==> src/rtl/synth_pkg.sv <==
// Shared widths and FSM state type for the wavetable interpolator.
package synth_pkg;

  localparam int unsigned WT_ADDR_W = 12;
  localparam int unsigned WT_FRAC_W = 16;
  localparam int unsigned SAMPLE_W  = 16;

  typedef enum logic [2:0] {
    ST_IDLE  = 3'd0,
    ST_ADDR1 = 3'd1,
    ST_CAP0  = 3'd2,
    ST_CAP1  = 3'd3,
    ST_CALC  = 3'd4
  } wt_state_e;

endpackage

==> src/rtl/wavetable_interp_if.sv <==
// Request, ROM and result signals of the wavetable interpolator.
interface wavetable_interp_if;
  import synth_pkg::*;

  logic                        Enable;
  logic [WT_ADDR_W-1:0]        wavetableAddr;
  logic [WT_FRAC_W-1:0]        interp;
  logic [WT_ADDR_W-1:0]        memAddr;
  logic signed [SAMPLE_W-1:0]  memData;
  logic signed [SAMPLE_W-1:0]  sample;
  logic                        sampleValid;
  logic                        busy;
  logic                        overrun;

  modport master (
    output Enable, wavetableAddr, interp, memData,
    input  memAddr, sample, sampleValid, busy, overrun
  );

  modport slave (
    input  Enable, wavetableAddr, interp, memData,
    output memAddr, sample, sampleValid, busy, overrun
  );

endinterface

==> src/rtl/interp_lerp.sv <==
// Combinational linear interpolation s0 + ((s1 - s0) * frac) >>> 16.
// Only built when WT_LINEAR_INTERP_EN is defined.
`ifdef WT_LINEAR_INTERP_EN
module interp_lerp
  import synth_pkg::*;
(
  input  logic signed [SAMPLE_W-1:0]  s0,
  input  logic signed [SAMPLE_W-1:0]  s1,
  input  logic        [WT_FRAC_W-1:0] frac,
  output logic signed [SAMPLE_W-1:0]  result
);
  localparam int unsigned DIFF_W = SAMPLE_W + 1;
  localparam int unsigned PROD_W = 2 * DIFF_W;

  logic signed [DIFF_W-1:0] diff;
  logic signed [PROD_W-1:0] prod;

  assign diff = DIFF_W'(s1) - DIFF_W'(s0);
  // frac is zero-extended so it stays non-negative in the signed product
  assign prod = PROD_W'(diff) * PROD_W'($signed({1'b0, frac}));
  // The result always lies between s0 and s1, so truncation cannot overflow
  assign result = SAMPLE_W'(PROD_W'(s0) + (prod >>> WT_FRAC_W));

endmodule
`endif

==> src/rtl/wavetable_interp.sv <==
// Two-point wavetable reader: fetches table[addr], table[addr+1] and interpolates.
// Define WT_LINEAR_INTERP_EN for linear interpolation; otherwise sample = table[addr].
module wavetable_interp
  import synth_pkg::*;
(
  input  logic               Clk,
  input  logic               Reset,
  wavetable_interp_if.slave  bus
);

  wt_state_e                  state_q, state_d;
  logic [WT_ADDR_W-1:0]       addr_q, addr_d;
  logic [WT_ADDR_W-1:0]       mem_addr_q, mem_addr_d;
  logic signed [SAMPLE_W-1:0] s0_q, s0_d;
  logic signed [SAMPLE_W-1:0] sample_q, sample_d;
  logic                       valid_q, valid_d;
  logic                       busy_q, busy_d;
  logic                       overrun_q, overrun_d;
  logic signed [SAMPLE_W-1:0] calc_res;

`ifdef WT_LINEAR_INTERP_EN
  logic [WT_FRAC_W-1:0]       frac_q, frac_d;
  logic signed [SAMPLE_W-1:0] s1_q, s1_d;

  interp_lerp u_lerp (
    .s0     (s0_q),
    .s1     (s1_q),
    .frac   (frac_q),
    .result (calc_res)
  );
`else
  assign calc_res = s0_q;
`endif

  // State and datapath registers
  always_ff @(posedge Clk) begin
    if (Reset) begin
      state_q    <= ST_IDLE;
      addr_q     <= '0;
      mem_addr_q <= '0;
      s0_q       <= '0;
      sample_q   <= '0;
      valid_q    <= 1'b0;
      busy_q     <= 1'b0;
      overrun_q  <= 1'b0;
`ifdef WT_LINEAR_INTERP_EN
      frac_q     <= '0;
      s1_q       <= '0;
`endif
    end else begin
      state_q    <= state_d;
      addr_q     <= addr_d;
      mem_addr_q <= mem_addr_d;
      s0_q       <= s0_d;
      sample_q   <= sample_d;
      valid_q    <= valid_d;
      busy_q     <= busy_d;
      overrun_q  <= overrun_d;
`ifdef WT_LINEAR_INTERP_EN
      frac_q     <= frac_d;
      s1_q       <= s1_d;
`endif
    end
  end

  // Next-state and datapath control
  always_comb begin
    state_d    = state_q;
    addr_d     = addr_q;
    mem_addr_d = mem_addr_q;
    s0_d       = s0_q;
    sample_d   = sample_q;
    valid_d    = 1'b0;
    overrun_d  = overrun_q;
`ifdef WT_LINEAR_INTERP_EN
    frac_d     = frac_q;
    s1_d       = s1_q;
`endif

    unique case (state_q)
      ST_IDLE: begin
        if (bus.Enable) begin
          addr_d     = bus.wavetableAddr;
          mem_addr_d = bus.wavetableAddr;
`ifdef WT_LINEAR_INTERP_EN
          frac_d     = bus.interp;
`endif
          state_d    = ST_ADDR1;
        end
      end
      ST_ADDR1: begin
        // Natural WT_ADDR_W-bit wrap takes the last entry back to 0
        mem_addr_d = addr_q + WT_ADDR_W'(1);
        state_d    = ST_CAP0;
      end
      ST_CAP0: begin
        s0_d    = bus.memData;
        state_d = ST_CAP1;
      end
      ST_CAP1: begin
`ifdef WT_LINEAR_INTERP_EN
        s1_d    = bus.memData;
`endif
        state_d = ST_CALC;
      end
      ST_CALC: begin
        sample_d = calc_res;
        valid_d  = 1'b1;
        state_d  = ST_IDLE;
      end
      default: state_d = ST_IDLE;
    endcase

    // A request arriving mid-operation is dropped and flagged until reset
    if (bus.Enable && (state_q != ST_IDLE)) begin
      overrun_d = 1'b1;
    end

    busy_d = (state_d != ST_IDLE);
  end

  assign bus.memAddr     = mem_addr_q;
  assign bus.sample      = sample_q;
  assign bus.sampleValid = valid_q;
  assign bus.busy        = busy_q;
  assign bus.overrun     = overrun_q;

endmodule

==> src/flat_wrapper.sv <==
// flat-port wrapper written by rule: the top's interface ports become plain ports
module wavetable_interp_flat import synth_pkg::*;
  (Clk, Reset, bus_Enable, bus_wavetableAddr, bus_interp, bus_memData, bus_memAddr, bus_sample, bus_sampleValid, bus_busy, bus_overrun);
  wavetable_interp_if bus_i ();
  input  logic Clk;
  input  logic Reset;
  input wire logic [$bits(bus_i.Enable)-1:0] bus_Enable;
  input wire logic [$bits(bus_i.wavetableAddr)-1:0] bus_wavetableAddr;
  input wire logic [$bits(bus_i.interp)-1:0] bus_interp;
  input wire logic [$bits(bus_i.memData)-1:0] bus_memData;
  output wire logic [$bits(bus_i.memAddr)-1:0] bus_memAddr;
  output wire logic [$bits(bus_i.sample)-1:0] bus_sample;
  output wire logic [$bits(bus_i.sampleValid)-1:0] bus_sampleValid;
  output wire logic [$bits(bus_i.busy)-1:0] bus_busy;
  output wire logic [$bits(bus_i.overrun)-1:0] bus_overrun;
  assign bus_i.Enable = bus_Enable;
  assign bus_i.wavetableAddr = bus_wavetableAddr;
  assign bus_i.interp = bus_interp;
  assign bus_i.memData = bus_memData;
  assign bus_memAddr = bus_i.memAddr;
  assign bus_sample = bus_i.sample;
  assign bus_sampleValid = bus_i.sampleValid;
  assign bus_busy = bus_i.busy;
  assign bus_overrun = bus_i.overrun;
  wavetable_interp u_core (.Clk(Clk), .Reset(Reset), .bus(bus_i));
endmodule
==> config.mk <==
export PLATFORM = asap7
export DESIGN_NAME = wavetable_interp_flat
export DESIGN_NICKNAME = d
export VERILOG_FILES = /design/src/rtl/synth_pkg.sv /design/src/rtl/wavetable_interp_if.sv /design/src/rtl/interp_lerp.sv /design/src/rtl/wavetable_interp.sv /design/src/flat_wrapper.sv
export SDC_FILE = /design/constraint.sdc
export NUM_CORES = 1
export LEC_CHECK = 0
export BUFFER_PORTS_ARGS = -buffer_cell BUFx2_ASAP7_75t_R
export CAP_MARGIN = 20
export CORE_MARGIN = 3
export CORE_UTILIZATION = 58
export CORNER = BC
export CTS_CLUSTER_SIZE = 40
export DETAILED_ROUTE_END_ITERATION = 8
export HOLD_SLACK_MARGIN = 8.0
export MAX_ROUTING_LAYER = M5
export PLACE_DENSITY = 0.83
export SYNTH_ARGS = -nofsm -noshare
export SYNTH_HDL_FRONTEND = slang
export SYNTH_SLANG_ARGS = --single-unit
export TNS_END_PERCENT = 1
==> constraint.sdc <==
# times in ps, capacitances in fF
create_clock -name Clk -period 330 [get_ports Clk]
set_input_delay 16.5 -clock Clk [delete_from_list [all_inputs] [get_ports Clk]]
set_output_delay 16.5 -clock Clk [all_outputs]
set_load 1 [all_outputs]
== Yosys cells after proc, flatten, opt, wreduce, memory -nomap -nowiden ==
Index checks and enable logic that the tools add are counted.

* Flip-flop bits (word level): 62
* Word-level logic and storage cells: 26
* Bits of input ports: 47

* Add/sub/neg operators: 1
* Multiplexer cells: 5
* Reductions and logical operators: 7
* Eq/ne operators: 5

{| class="wikitable"
|+ Operators by type and width
! kind !! count
|-
| 12-bit case mux with 2 select lines || 1
|-
| 12-bit by 1-bit adder with 12-bit output (second input constant) || 1
|-
| 12-bit 2-to-1 mux || 1
|-
| 3-bit case mux with 4 select lines || 1
|-
| 3-bit by 2-bit equality test with 1-bit output (second input constant) || 2
|-
| 3-bit nonzero test || 2
|-
| 2-bit AND reduction || 2
|-
| 3-bit by 1-bit equality test with 1-bit output (second input constant) || 1
|-
| 3-bit equality test (second input constant) || 1
|-
| 3-bit logical NOT || 1
|-
| 3-bit 2-to-1 mux || 1
|-
| 2-bit inequality test (second input constant) || 1
|-
| 2-bit nonzero test || 1
|-
| 1-bit logical AND || 1
|-
| 1-bit 2-to-1 mux || 1
|}

== Logic depth before layout (Yosys ltp) ==
Gate-level depths: netlist (run 1).

* Word-level depth: 3
* Mapped depth: 7

== Worst setup path before layout (run 1) ==
No wires, ideal clock.

* Path type: register -> register
* Start: register u_core.addr_q[2]
* End: register u_core.mem_addr_q[9] (netlist: u_core.bus.memAddr[9])
* Path buffers: 0
* Setup time: 10.1 ps
* Arrival time: 163.9 ps
* Required time: 319.9 ps
* Clock period less this slack: 174.0 ps
* Stages on the path, launching flop included: 5
* Slack: 156.0 ps
* Path through: DFFHQNx1 > OR5x1 > OR5x1 > XNOR2x1 > OA211x2

* Cells in the longest elaborated chain, start to end: 2

{| class="wikitable"
|+ RTL lines
! what !! RTL line !! source
|-
| start, declared || wavetable_interp.sv:12 || <nowiki>logic [WT_ADDR_W-1:0] addr_q, addr_d;</nowiki>
|-
| start signal, assigned || wavetable_interp.sv:52 || <nowiki>addr_q <= addr_d;</nowiki>
|-
| 12-bit by 1-bit adder with 12-bit output || wavetable_interp.sv:93 || <nowiki>mem_addr_d = addr_q + WT_ADDR_W'(1);</nowiki>
|-
| 12-bit case mux with 2 select lines || wavetable_interp.sv:80 || <nowiki>unique case (state_q)</nowiki>
|-
| end signal, assigned || wavetable_interp.sv:53 || <nowiki>mem_addr_q <= mem_addr_d;</nowiki>
|-
| end, declared || wavetable_interp.sv:13 || <nowiki>logic [WT_ADDR_W-1:0] mem_addr_q, mem_addr_d;</nowiki>
|}

No other way between the ends.
A chain may end at the register's enable or synchronous reset.

== Worst setup path in the final report (run 1) ==
* Start: register u_core.state_q[2]
* End: register u_core.s0_q[8] (netlist: u_core.calc_res[8])

* Cells in the longest elaborated chain, start to end: 1

{| class="wikitable"
|+ RTL lines
! what !! RTL line !! source
|-
| start, declared || wavetable_interp.sv:11 || <nowiki>wt_state_e state_q, state_d;</nowiki>
|-
| start signal, assigned || wavetable_interp.sv:51 || <nowiki>state_q <= state_d;</nowiki>
|-
| 3-bit by 2-bit equality test with 1-bit output || wavetable_interp.sv:80 ||
|-
| end signal, assigned || wavetable_interp.sv:41 || <nowiki>s0_q <= '0;</nowiki>
|-
| end signal, assigned || wavetable_interp.sv:54 || <nowiki>s0_q <= s0_d;</nowiki>
|-
| end, declared || wavetable_interp.sv:14 || <nowiki>logic signed [SAMPLE_W-1:0] s0_q, s0_d;</nowiki>
|}

No other way between the ends.

==> impl_metrics.tcl, run 1 <==
set metrics [dict create \
    status "finished clean" \
    asyncSetResetFlopFracSynth 0 \
    power-per-cell-area_nw_per_um2 15300 \
    number_of_flip_flops_and_latches_in_the_synthesized_netlist 62 \
    power.leakage_nw 30.5 \
    floorplan.io_pins 78 \
    fin_hold_ws_ps 11.3 \
    h-tree-depth 3 \
    finalCriticalPeriod_ps 225 \
    fp.dieW_um 14.1 \
    groute.usage.overall 0.0675 \
    setup_viol_count_final 0 \
    route.detailed.vias_per_inst 6.24 \
    grt_pass1_vias 2677 \
    yosys_warnings 1 \
    m3_length_um 374 \
    report.power.total_uw 742 \
    place_congestion 0.525 \
    crit_arrival_ps 261 \
    cts-root-buf "BUFx2" \
    initial_utilization 0.607 \
    fin_crit_sh 0.681 \
    synthAdderAreaFrac 0 \
    vdd_drop_max_uv 3670 \
    fp.dieArea_um2 200 \
    synth_simple_gate_area_frac 0.201 \
    drt_wl_total_um 839 \
    cts_tree "done" \
    max_slew.worst_pin.slew_ps 128 \
    first_iter_violations 49 \
    setup_repair_after_global_routing_missed_its_margin "no" \
    io_buffers 61 \
    post_cts.repair.setup_buffers 0 \
    synth_cell_types 24 \
    wl_m4_um 104 \
    critical_path_class "register to register" \
    critical_path.endpoint_type "register" \
    hold_class "input pin to register" \
    largest_family_of_logic_cells_by_synthesized_area "compound AO/OA/AOI/OAI gates" \
    synth_most_common_cell "DFFHQNx1" \
    max_cap_viol_count 0 \
    area_growth_syn_to_layout_pct 26.3 \
    synth_top_flop_cell "DFFHQNx1" \
    placementRows 29 \
    netlist_top_cells_count "62 x DFFHQNx1, 45 x NAND2x1, 43 x OA211x2" \
    finalHoldViolations 0 \
    coreArea_um2 63.4 \
    synthesis.instances 288 \
    die-height_um 14.1 \
    route.detailed.wl_per_inst_um 1.84 \
    drive_above_1_share 0.509 \
    worstSkewPairLatency_ps 44 \
    via_count 2850 \
    remaining_routing_drc_violations 0 \
    clock_sinks 62 \
    synth_seq_area_share 0.470 \
    synth_top_area_share 0.470 \
    antennaDiodeCount 0 \
    synth.net_count 335 \
    synth_xor_area_frac 0.0254 \
    final_max_slew_viol_count 0 \
    overflow 0 \
    detailedPlacementHpwl_um 589 \
    topRoutingLayerUsed "M5" \
    ys_top_cells_by_area "DFFHQNx1 47%, OA211x2 13%, NAND2x1 10%" \
    grt_start_max_net_pins 28 \
    worst_setup_hold_path_clk_slew_ps 22 \
    fmaxAchievable_ghz 4.45 \
    drtPass1Iterations 4 \
    ctsResizeCount 0 \
    startpoint_type "register" \
    critPathRequiredTime_ps 366 \
    antenna_left 0 \
    critPathMaxFanout 18 \
    setup_total_negative_slack_ps 0 \
    synth.largest_area_cell "DFFHQNx1" \
    grt_first_pass_wirelength_um 1330 \
    cts-buffers-inserted 9 \
    buffer_levels_on_the_longest_clock_path 2 \
    detail_route.wirelength.m2_um 309 \
    cts_hold_buf 51 \
    synthesis.area_per_instance_um2 0.134 \
    nets 443 \
    fin_worst_skew_ps 3.82 \
    synthesis.area_um2 38.5 \
    slew-limit-headroom 0.599 \
    synth_compound_area_frac 0.218 \
]
## layer usage
layer | vias up | global-route usage
M7 | - | -
M4 | 47 | 0.0313
M3 | 133 | 0.0917
M1 | 1180 | -
M6 | 0 | -
M5 | 0 | 0.0235
M2 | 1490 | 0.109
## stage by stage
| stage | setup slack [ps] | area (µm²) | std cells | utilization |
|---|---|---|---|---|
| after floorplan | 156 | 38.5 | 288 | - |
| after global placement | 110 | 43.4 | 391 | 0.685 |
| after detailed placement | 108 | 43.4 | 391 | 0.685 |
| after CTS | 109 | 48.6 | 456 | 0.766 |
| after global routing | 102 | 48.6 | 457 | 0.767 |
| final | 105 | 48.6 | 457 | 0.767 |
## worst max-delay path: stages, from the launching register on
cell and delay (ps):
DFFHQNx1 56, INVx1 19, OR3x1 61, BUFx3 41, NAND2x1 12, OA211x2 21
## layout make-up
type | instances | area (µm²)
sequential | 62 | 18.1
multi-input combinational | 166 | 17.1
fill | 314 | 14.8
timing repair buffer | 116 | 8.56
inverter | 41 | 1.79
tap | 58 | 1.69
clock buffer | 14 | 1.39
## report_power, final
group          internal [mW]  switching [mW]  leakage, nW
combinational          0.102          0.0842         19.4
sequential             0.339          0.0298         10.1
clock                 0.0916          0.0954         1.02
## worst paths after layout
| path | slack (ps) | depth (start not counted) | startpoint | endpoint |
|---|---|---|---|---|
| worst max-delay path | 105 | 5 | u_core.state_q[2] | u_core.calc_res[8] |
| worst min-delay path | 11 | 5 | bus_wavetableAddr[4] | u_core.bus.memAddr[4] |
| worst max register to register | 105 | 5 | u_core.state_q[2] | u_core.calc_res[8] |
| worst min register to register | 47 | 2 | u_core.bus.overrun | u_core.bus.overrun |
## kinds of logic after synthesis
group                  Yosys count
AND/OR/NAND/NOR                 86
AO/OA/AOI/OAI                   74
flip-flops                      62
buffers and inverters           60
XOR/XNOR                         6
## cells in the final DEF (no fill, tap or decap)
cell type / count
BUFx2: 124
DFFHQNx1: 62
NAND2x1: 45
OA211x2: 43
INVx1: 41
OA21x2: 14
NOR2x1: 11
OR2x2: 8
OR3x1: 7
AO32x1: 7
OAI21x1: 6
OR4x1: 5
XNOR2x2: 4
AND2x2: 3
AND3x1: 3
AOI21x1: 3
OR5x1: 2
BUFx12: 2
BUFx3: 2
AND4x1: 1
XNOR2x1: 1
AO21x1: 1
NAND3x1: 1
XOR2x2: 1
BUFx4f: 1
BUFx6f: 1
## sequential cells by signal, summed over array words and instances (netlist names)
signal                  count
u_core.bus.busy             1
u_core.calc_res            16
u_core.bus.sample          16
u_core.addr_q              12
u_core.bus.sampleValid      1
u_core.bus.memAddr         12
u_core.state_q              3
u_core.bus.overrun          1
Note: power is estimated with default switching activity, not from simulation.
==> run 2: changes to the inputs <==
CORE_UTILIZATION = 48   (was 58)
PLACE_DENSITY = 0.73   (was 0.83)
clock period = 200 ps   (was 330 ps; I/O delays follow)
==> run 2 against run 1 <==
Net effect: critical path depth grew 1; sequential power grew 63%; cell area grew 8.5%; via count grew 6.7%; register-to-register slack lost 94 ps; largest cell class unchanged; largest power group unchanged.
==> impl_metrics.tcl, run 2 (synthesized netlist as in run 1, its figures left out) <==
set metrics [dict create \
    setup_total_negative_slack_ps 0 \
    vdd_drop_max_uv 9840 \
    remaining_routing_drc_violations 0 \
    buffer_levels_on_the_longest_clock_path 2 \
    place_congestion 0.523 \
    post-route-worst-setup-slack_ps 11.5 \
    mostFrequentLayoutCell "BUFx2" \
    critical_path.endpoint_type "register" \
    report.power.total_mw 1.45 \
    slowest_delay_ps 57 \
    finalHoldViolations 0 \
    switching_share 0.271 \
    r2r_cells 6 \
    status "finished clean" \
    crit_arrival_ps 227 \
    antenna_left 0 \
    cp_top_family "flip-flops" \
    fp.dieArea_um2 224 \
    worstSkewPairLatency_ps 47 \
    final_cells 500 \
    cts-buffers-inserted 9 \
    drt_wl_total_um 890 \
    groute.usage.overall 0.0644 \
    hold_path_startpoint "Reset" \
    fp.dieW_um 15.0 \
    final_area_um2 52.7 \
    die-height_um 15.0 \
    initial_utilization 0.500 \
    finalCriticalPeriod_ps 189 \
    detailedPlacementHpwl_um 610 \
    pwr-share-comb 0.240 \
    wl_m4_um 88 \
    via_count 3042 \
    final_cell_mix "149 x BUFx2, 62 x DFFHQNx1, 45 x NAND2x1" \
    dp.cells 405 \
    fin_worst_skew_ps 4.43 \
    critical_path_class "register to register" \
    setup_viol_count_final 0 \
    coreArea_um2 77.0 \
    hold_end "u_core.state_q[0]" \
    critPathLaunch "u_core.state_q[2]" \
    reg2reg_slack_ps 11 \
    switching_power_uw 393 \
    grt_first_pass_wirelength_um 1450 \
    route.detailed.wl_per_inst_um 1.78 \
    placedInstanceArea_um2 44.5 \
    worst_setup_hold_path_clk_slew_ps 29 \
    hold_class "input pin to register" \
    drive_above_1_share 0.550 \
    internal_power_consumption_mw 1.06 \
    cts_tree "done" \
    reg2reg_from "u_core.state_q[2]" \
    cts-root-buf "BUFx2" \
    power-per-cell-area_nw_per_um2 27500 \
    ctsResizeCount 0 \
    floorplan.io_pins 78 \
    startpoint_type "register" \
    m3_length_um 427 \
    critPathMaxFanout 33 \
    nets 478 \
    drtPass1Iterations 3 \
    layout.core_utilization 0.685 \
    grt_pass1_vias 2968 \
    placementRows 32 \
    io_buffers 61 \
    max_cap_viol_count 0 \
    fin_crit_sh 0.943 \
    power.share.sequential 0.415 \
    h-tree-depth 3 \
    grt_start_max_net_pins 34 \
    first_iter_violations 98 \
    slew-limit-headroom 0.729 \
    hold_depth 5 \
    critical_path.n_buffers_inverters 3 \
    critPathRequiredTime_ps 238 \
    max_slew.worst_pin.slew_ps 86.6 \
    clock_share_of_power 0.345 \
    clock_sinks 62 \
    antennaDiodeCount 0 \
    fmaxAchievable_ghz 5.30 \
    power.leakage_nw 34.3 \
    reg2reg_to "u_core.calc_res[11]" \
    final_max_slew_viol_count 0 \
    route.detailed.vias_per_inst 6.08 \
    setup_repair_after_global_routing_missed_its_margin "no" \
    timing.critical_path.cells "INVx1, OR3x1, BUFx6f, NAND2x1, OA211x2, BUFx2" \
    critical_path.slowest_cell "DFFHQNx1" \
    pre_cts_slack_ps 27.5 \
    detail_route.wirelength.m2_um 327 \
    area_growth_syn_to_layout_pct 37.0 \
    fin_hold_ws_ps 11.2 \
    overflow 0 \
]
-- run 2: cell types whose count changed in the layout (fill, tap and decap cells not counted), sizes merged --
cell  delta
INV      +3
BUF     +34
-- run 2: how the worst max path moves through the flow --
stage / end / slack, ps / cells after the start
after floorplan: u_core.bus.memAddr[9] / 26 / 4
after global placement: u_core.bus.memAddr[9] / 27 / 4
after detailed placement: u_core.bus.memAddr[9] / 27 / 4
after CTS: u_core.calc_res[11] / 17 / 6
after global routing: u_core.calc_res[7] / 5 / 6
final: u_core.calc_res[11] / 11 / 6
-- run 2: power by group through the flow --
stage	registers (mW)	logic, mW	clock network (mW)
after floorplan	0.617	0.243	0
after global placement	0.622	0.295	0
after detailed placement	0.622	0.298	0
after CTS	0.603	0.348	0.504
after global routing	0.607	0.368	0.522
final	0.603	0.348	0.501
-- run 2: worst register-to-register path: stages (launching register included) --
cell and delay [ps]:
DFFHQNx1 57, INVx1 20, OR3x1 26, BUFx6f 22, NAND2x1 22, OA211x2 21, BUFx2 13
-- run 2: layout make-up --
cell class,instances,area [µm²]
fill,421,24.2
sequential,62,18.1
multi-input combinational,166,17.1
timing repair buffer,151,11.4
clock buffer,13,2.20
tap,64,1.87
inverter,41,1.79
clock inverter,3,0.277
-- run 2: timing repair --
item / CTS / global route
hold buffers: 78 / 1
setup buffers: 0 / 0
endpoints found under the hold margin: 43 / 1
-- run 2: per-layer routing --
layer | track usage | up-vias | share of wire
M1 | - | 1251 | -
M2 | 0.0982 | 1583 | 0.37
M3 | 0.0982 | 163 | 0.48
M4 | 0.0234 | 45 | 0.099
M5 | 0.0215 | 0 | 0.053
M6 | - | 0 | 0
M7 | - | - | 0
==> run 3: changes to the inputs <==
ABC_AREA = 1   (was unset)
CORE_UTILIZATION = 49   (was 48)
PLACE_DENSITY = 0.74   (was 0.73)
==> run 3 against run 2 <==
Net effect: setup slack improved by 2.3 ps; global-route usage increased by 0.18 points; largest power group unchanged; first-iteration DRC count down 55%; critical endpoint is now u_core.addr_q[3]; synthesized cell count up 14%; via count is 6.3% higher.
==> impl_metrics.tcl, run 3 <==
set metrics [dict create \
    reg2reg_from "u_core.state_q[1]" \
    final_cell_mix "168 x BUFx2, 62 x DFFHQNx1, 58 x INVx1" \
    r2r_cells 7 \
    grt_start_max_net_pins 38 \
    fin_worst_skew_ps 3.41 \
    floorplan.io_pins 78 \
    area_growth_syn_to_layout_pct 34.5 \
    fp.dieArea_um2 231 \
    antenna_left 0 \
    setup_total_negative_slack_ps 0 \
    cp_top_family "simple AND/OR/NAND/NOR gates" \
    finalHoldViolations 0 \
    asyncSetResetFlopFracSynth 0 \
    synthesis.area_um2 41.5 \
    layout.area.seq_um2 18.1 \
    critPathRequiredTime_ps 245 \
    cts-buffers-inserted 9 \
    hold_class "input pin to register" \
    coreArea_um2 81.3 \
    netlist_top_cells_count "62 x DFFHQNx1, 58 x INVx1, 54 x OA21x2" \
    post-route-worst-setup-slack_ps 13.8 \
    max_slew.worst_pin.slew_ps 109 \
    ctsResizeCount 0 \
    setup_repair_after_global_routing_missed_its_margin "no" \
    power-per-cell-area_nw_per_um2 20800 \
    startpoint_type "register" \
    wl_m4_um 97 \
    hold_depth 5 \
    vdd_drop_max_uv 5010 \
    io_buffers 61 \
    critPathMaxFanout 11 \
    timing.critical_path.cells "AND3x4, NAND2x2, INVx3, NAND2x1, BUFx2, AOI21x1, BUFx2" \
    ys_top_cells_by_area "DFFHQNx1 44%, OA21x2 13%, NAND2x1 9.3%" \
    n_fill_cell 439 \
    fin_crit_sh 0.931 \
    critical_path.n_buffers_inverters 3 \
    synth.net_count 374 \
    die-height_um 15.2 \
    setup_viol_count_final 0 \
    path_common_cell "BUFx2" \
    route.detailed.wl_per_inst_um 1.69 \
    hold_path_startpoint "bus_memData[10]" \
    synth_seq_area_share 0.436 \
    synthesis.instances 327 \
    overflow 0 \
    remaining_routing_drc_violations 0 \
    critical_path_class "register to register" \
    groute.usage.overall 0.0661 \
    synthesis.area_per_instance_um2 0.127 \
    yosys_warnings 1 \
    detailedPlacementHpwl_um 645 \
    mostFrequentLayoutCell "BUFx2" \
    critical_path.endpoint_type "register" \
    m3_length_um 430 \
    drt_wl_total_um 942 \
    cp_num_cells 7 \
    final_max_slew_viol_count 0 \
    cts_tree "done" \
    initial_utilization 0.510 \
    placementRows 33 \
    route.detailed.vias_per_inst 5.78 \
    fmaxAchievable_ghz 5.37 \
    worst_setup_hold_path_clk_slew_ps 23 \
    via_count 3233 \
    max_cap_viol_count 0 \
    reg2reg_slack_ps 14 \
    detail_route.wirelength.m2_um 366 \
    drtPass1Iterations 3 \
    crit_arrival_ps 231 \
    grt_first_pass_wirelength_um 1510 \
    slowest_delay_ps 52 \
    power.leakage_nw 35.7 \
    slew-limit-headroom 0.658 \
    first_iter_violations 44 \
    cts-root-buf "BUFx2" \
    buffer_levels_on_the_longest_clock_path 2 \
    synth_cell_types 24 \
    reg2reg_to "u_core.addr_q[3]" \
    antennaDiodeCount 0 \
    worstSkewPairLatency_ps 45 \
    synth.largest_area_cell "DFFHQNx1" \
    synth_most_common_cell "DFFHQNx1" \
    status "finished clean" \
    grt_pass1_vias 3145 \
    finalCriticalPeriod_ps 186 \
    h-tree-depth 3 \
    pre_cts_slack_ps 22.5 \
    number_of_flip_flops_and_latches_in_the_synthesized_netlist 62 \
    fp.dieW_um 15.2 \
    synth_top_flop_cell "DFFHQNx1" \
    topRoutingLayerUsed "M5" \
    place_congestion 0.584 \
    multiInputGateArea_um2 19.3 \
    drive_above_1_share 0.523 \
    nets 535 \
    critPathLaunch "u_core.state_q[1]" \
    critical_path.slowest_cell "DFFHQNx1" \
    synth_top_area_share 0.436 \
    clock_sinks 62 \
    hold_end "u_core.calc_res[10]" \
]
==> run 3: changes by cell type after synthesis, sizes merged, moves of 8 or more <==
| cell | delta |
|---|---|
| OA211 | -36 |
| AND3 | +8 |
| INV | +22 |
| OA21 | +40 |
| AOI21 | +25 |
| AO21 | +14 |
| OR2 | -8 |
==> run 3: worst max-delay path by stage <==
| stage | endpoint | slack [ps] |
|---|---|---|
| finish | u_core.addr_q[3] | 14 |
| global placement | u_core.bus.memAddr[10] | 24 |
| detailed placement | u_core.bus.memAddr[10] | 22 |
| floorplan | u_core.bus.memAddr[8] | 35 |
| CTS | u_core.addr_q[3] | 19 |
| global route | u_core.addr_q[3] | 8 |
==> run 3: through the flow <==
stage / instance area [µm²] / std cells / utilization / power, mW / hold WS [ps]
2_1_floorplan: 41.5 / 327 / - / 0.756 / 13.9
3_3_place_gp: 47.2 / 447 / 0.581 / 0.799 / 27.1
3_5_place_dp: 47.2 / 447 / 0.581 / 0.801 / 27.2
4_1_cts: 55.7 / 558 / 0.685 / 1.16 / 8.18
5_1_grt: 55.8 / 559 / 0.686 / 1.20 / 10.7
6_report: 55.8 / 559 / 0.686 / 1.16 / 13.0
==> run 3: report_power, final <==
group          switching, mW  leakage, nW  internal, mW
combinational          0.140         24.4         0.150
sequential            0.0217         10.1         0.523
clock                  0.170         1.12         0.156
total                  0.332         35.7         0.830
==> run 3: logic make-up after synthesis <==
kind of cell,count (synthesis),synth area share
xor gates and xnor gates,2,0.00774
AOI/OAI and AO/OA,110,0.280
DFF,62,0.436
buffers and inverters,77,0.0995
and+or+nand+nor,76,0.177
==> run 3: repair_timing <==
item                                    CTS  global route
hold endpoints to repair                 43             1
hold buffers                             95             1
endpoints found under the setup margin    0             0
setup buffers                             0             0
==> run 3: cell type report <==
class / count / area share
multi-input cells: 188 / 0.345
inverters: 63 / 0.0512
clock buffers: 14 / 0.0248
repair buffers: 164 / 0.217
flip-flops and latches: 62 / 0.324
well taps: 66 / 0.0345
clock inverters: 2 / 0.00261
==> run 3: worst min-delay path, stage by stage <==
cell    delay (ps)
BUFx2           10
BUFx2           12
BUFx2           12
OA21x2          15
BUFx2           12
==> run 3: per-layer routing <==
metal | vias up | track usage
M1 | 1361 | -
M2 | 1680 | 0.107
M3 | 150 | 0.0962
M4 | 42 | 0.0261
M5 | 0 | 0.0192
M6 | 0 | -
M7 | - | -
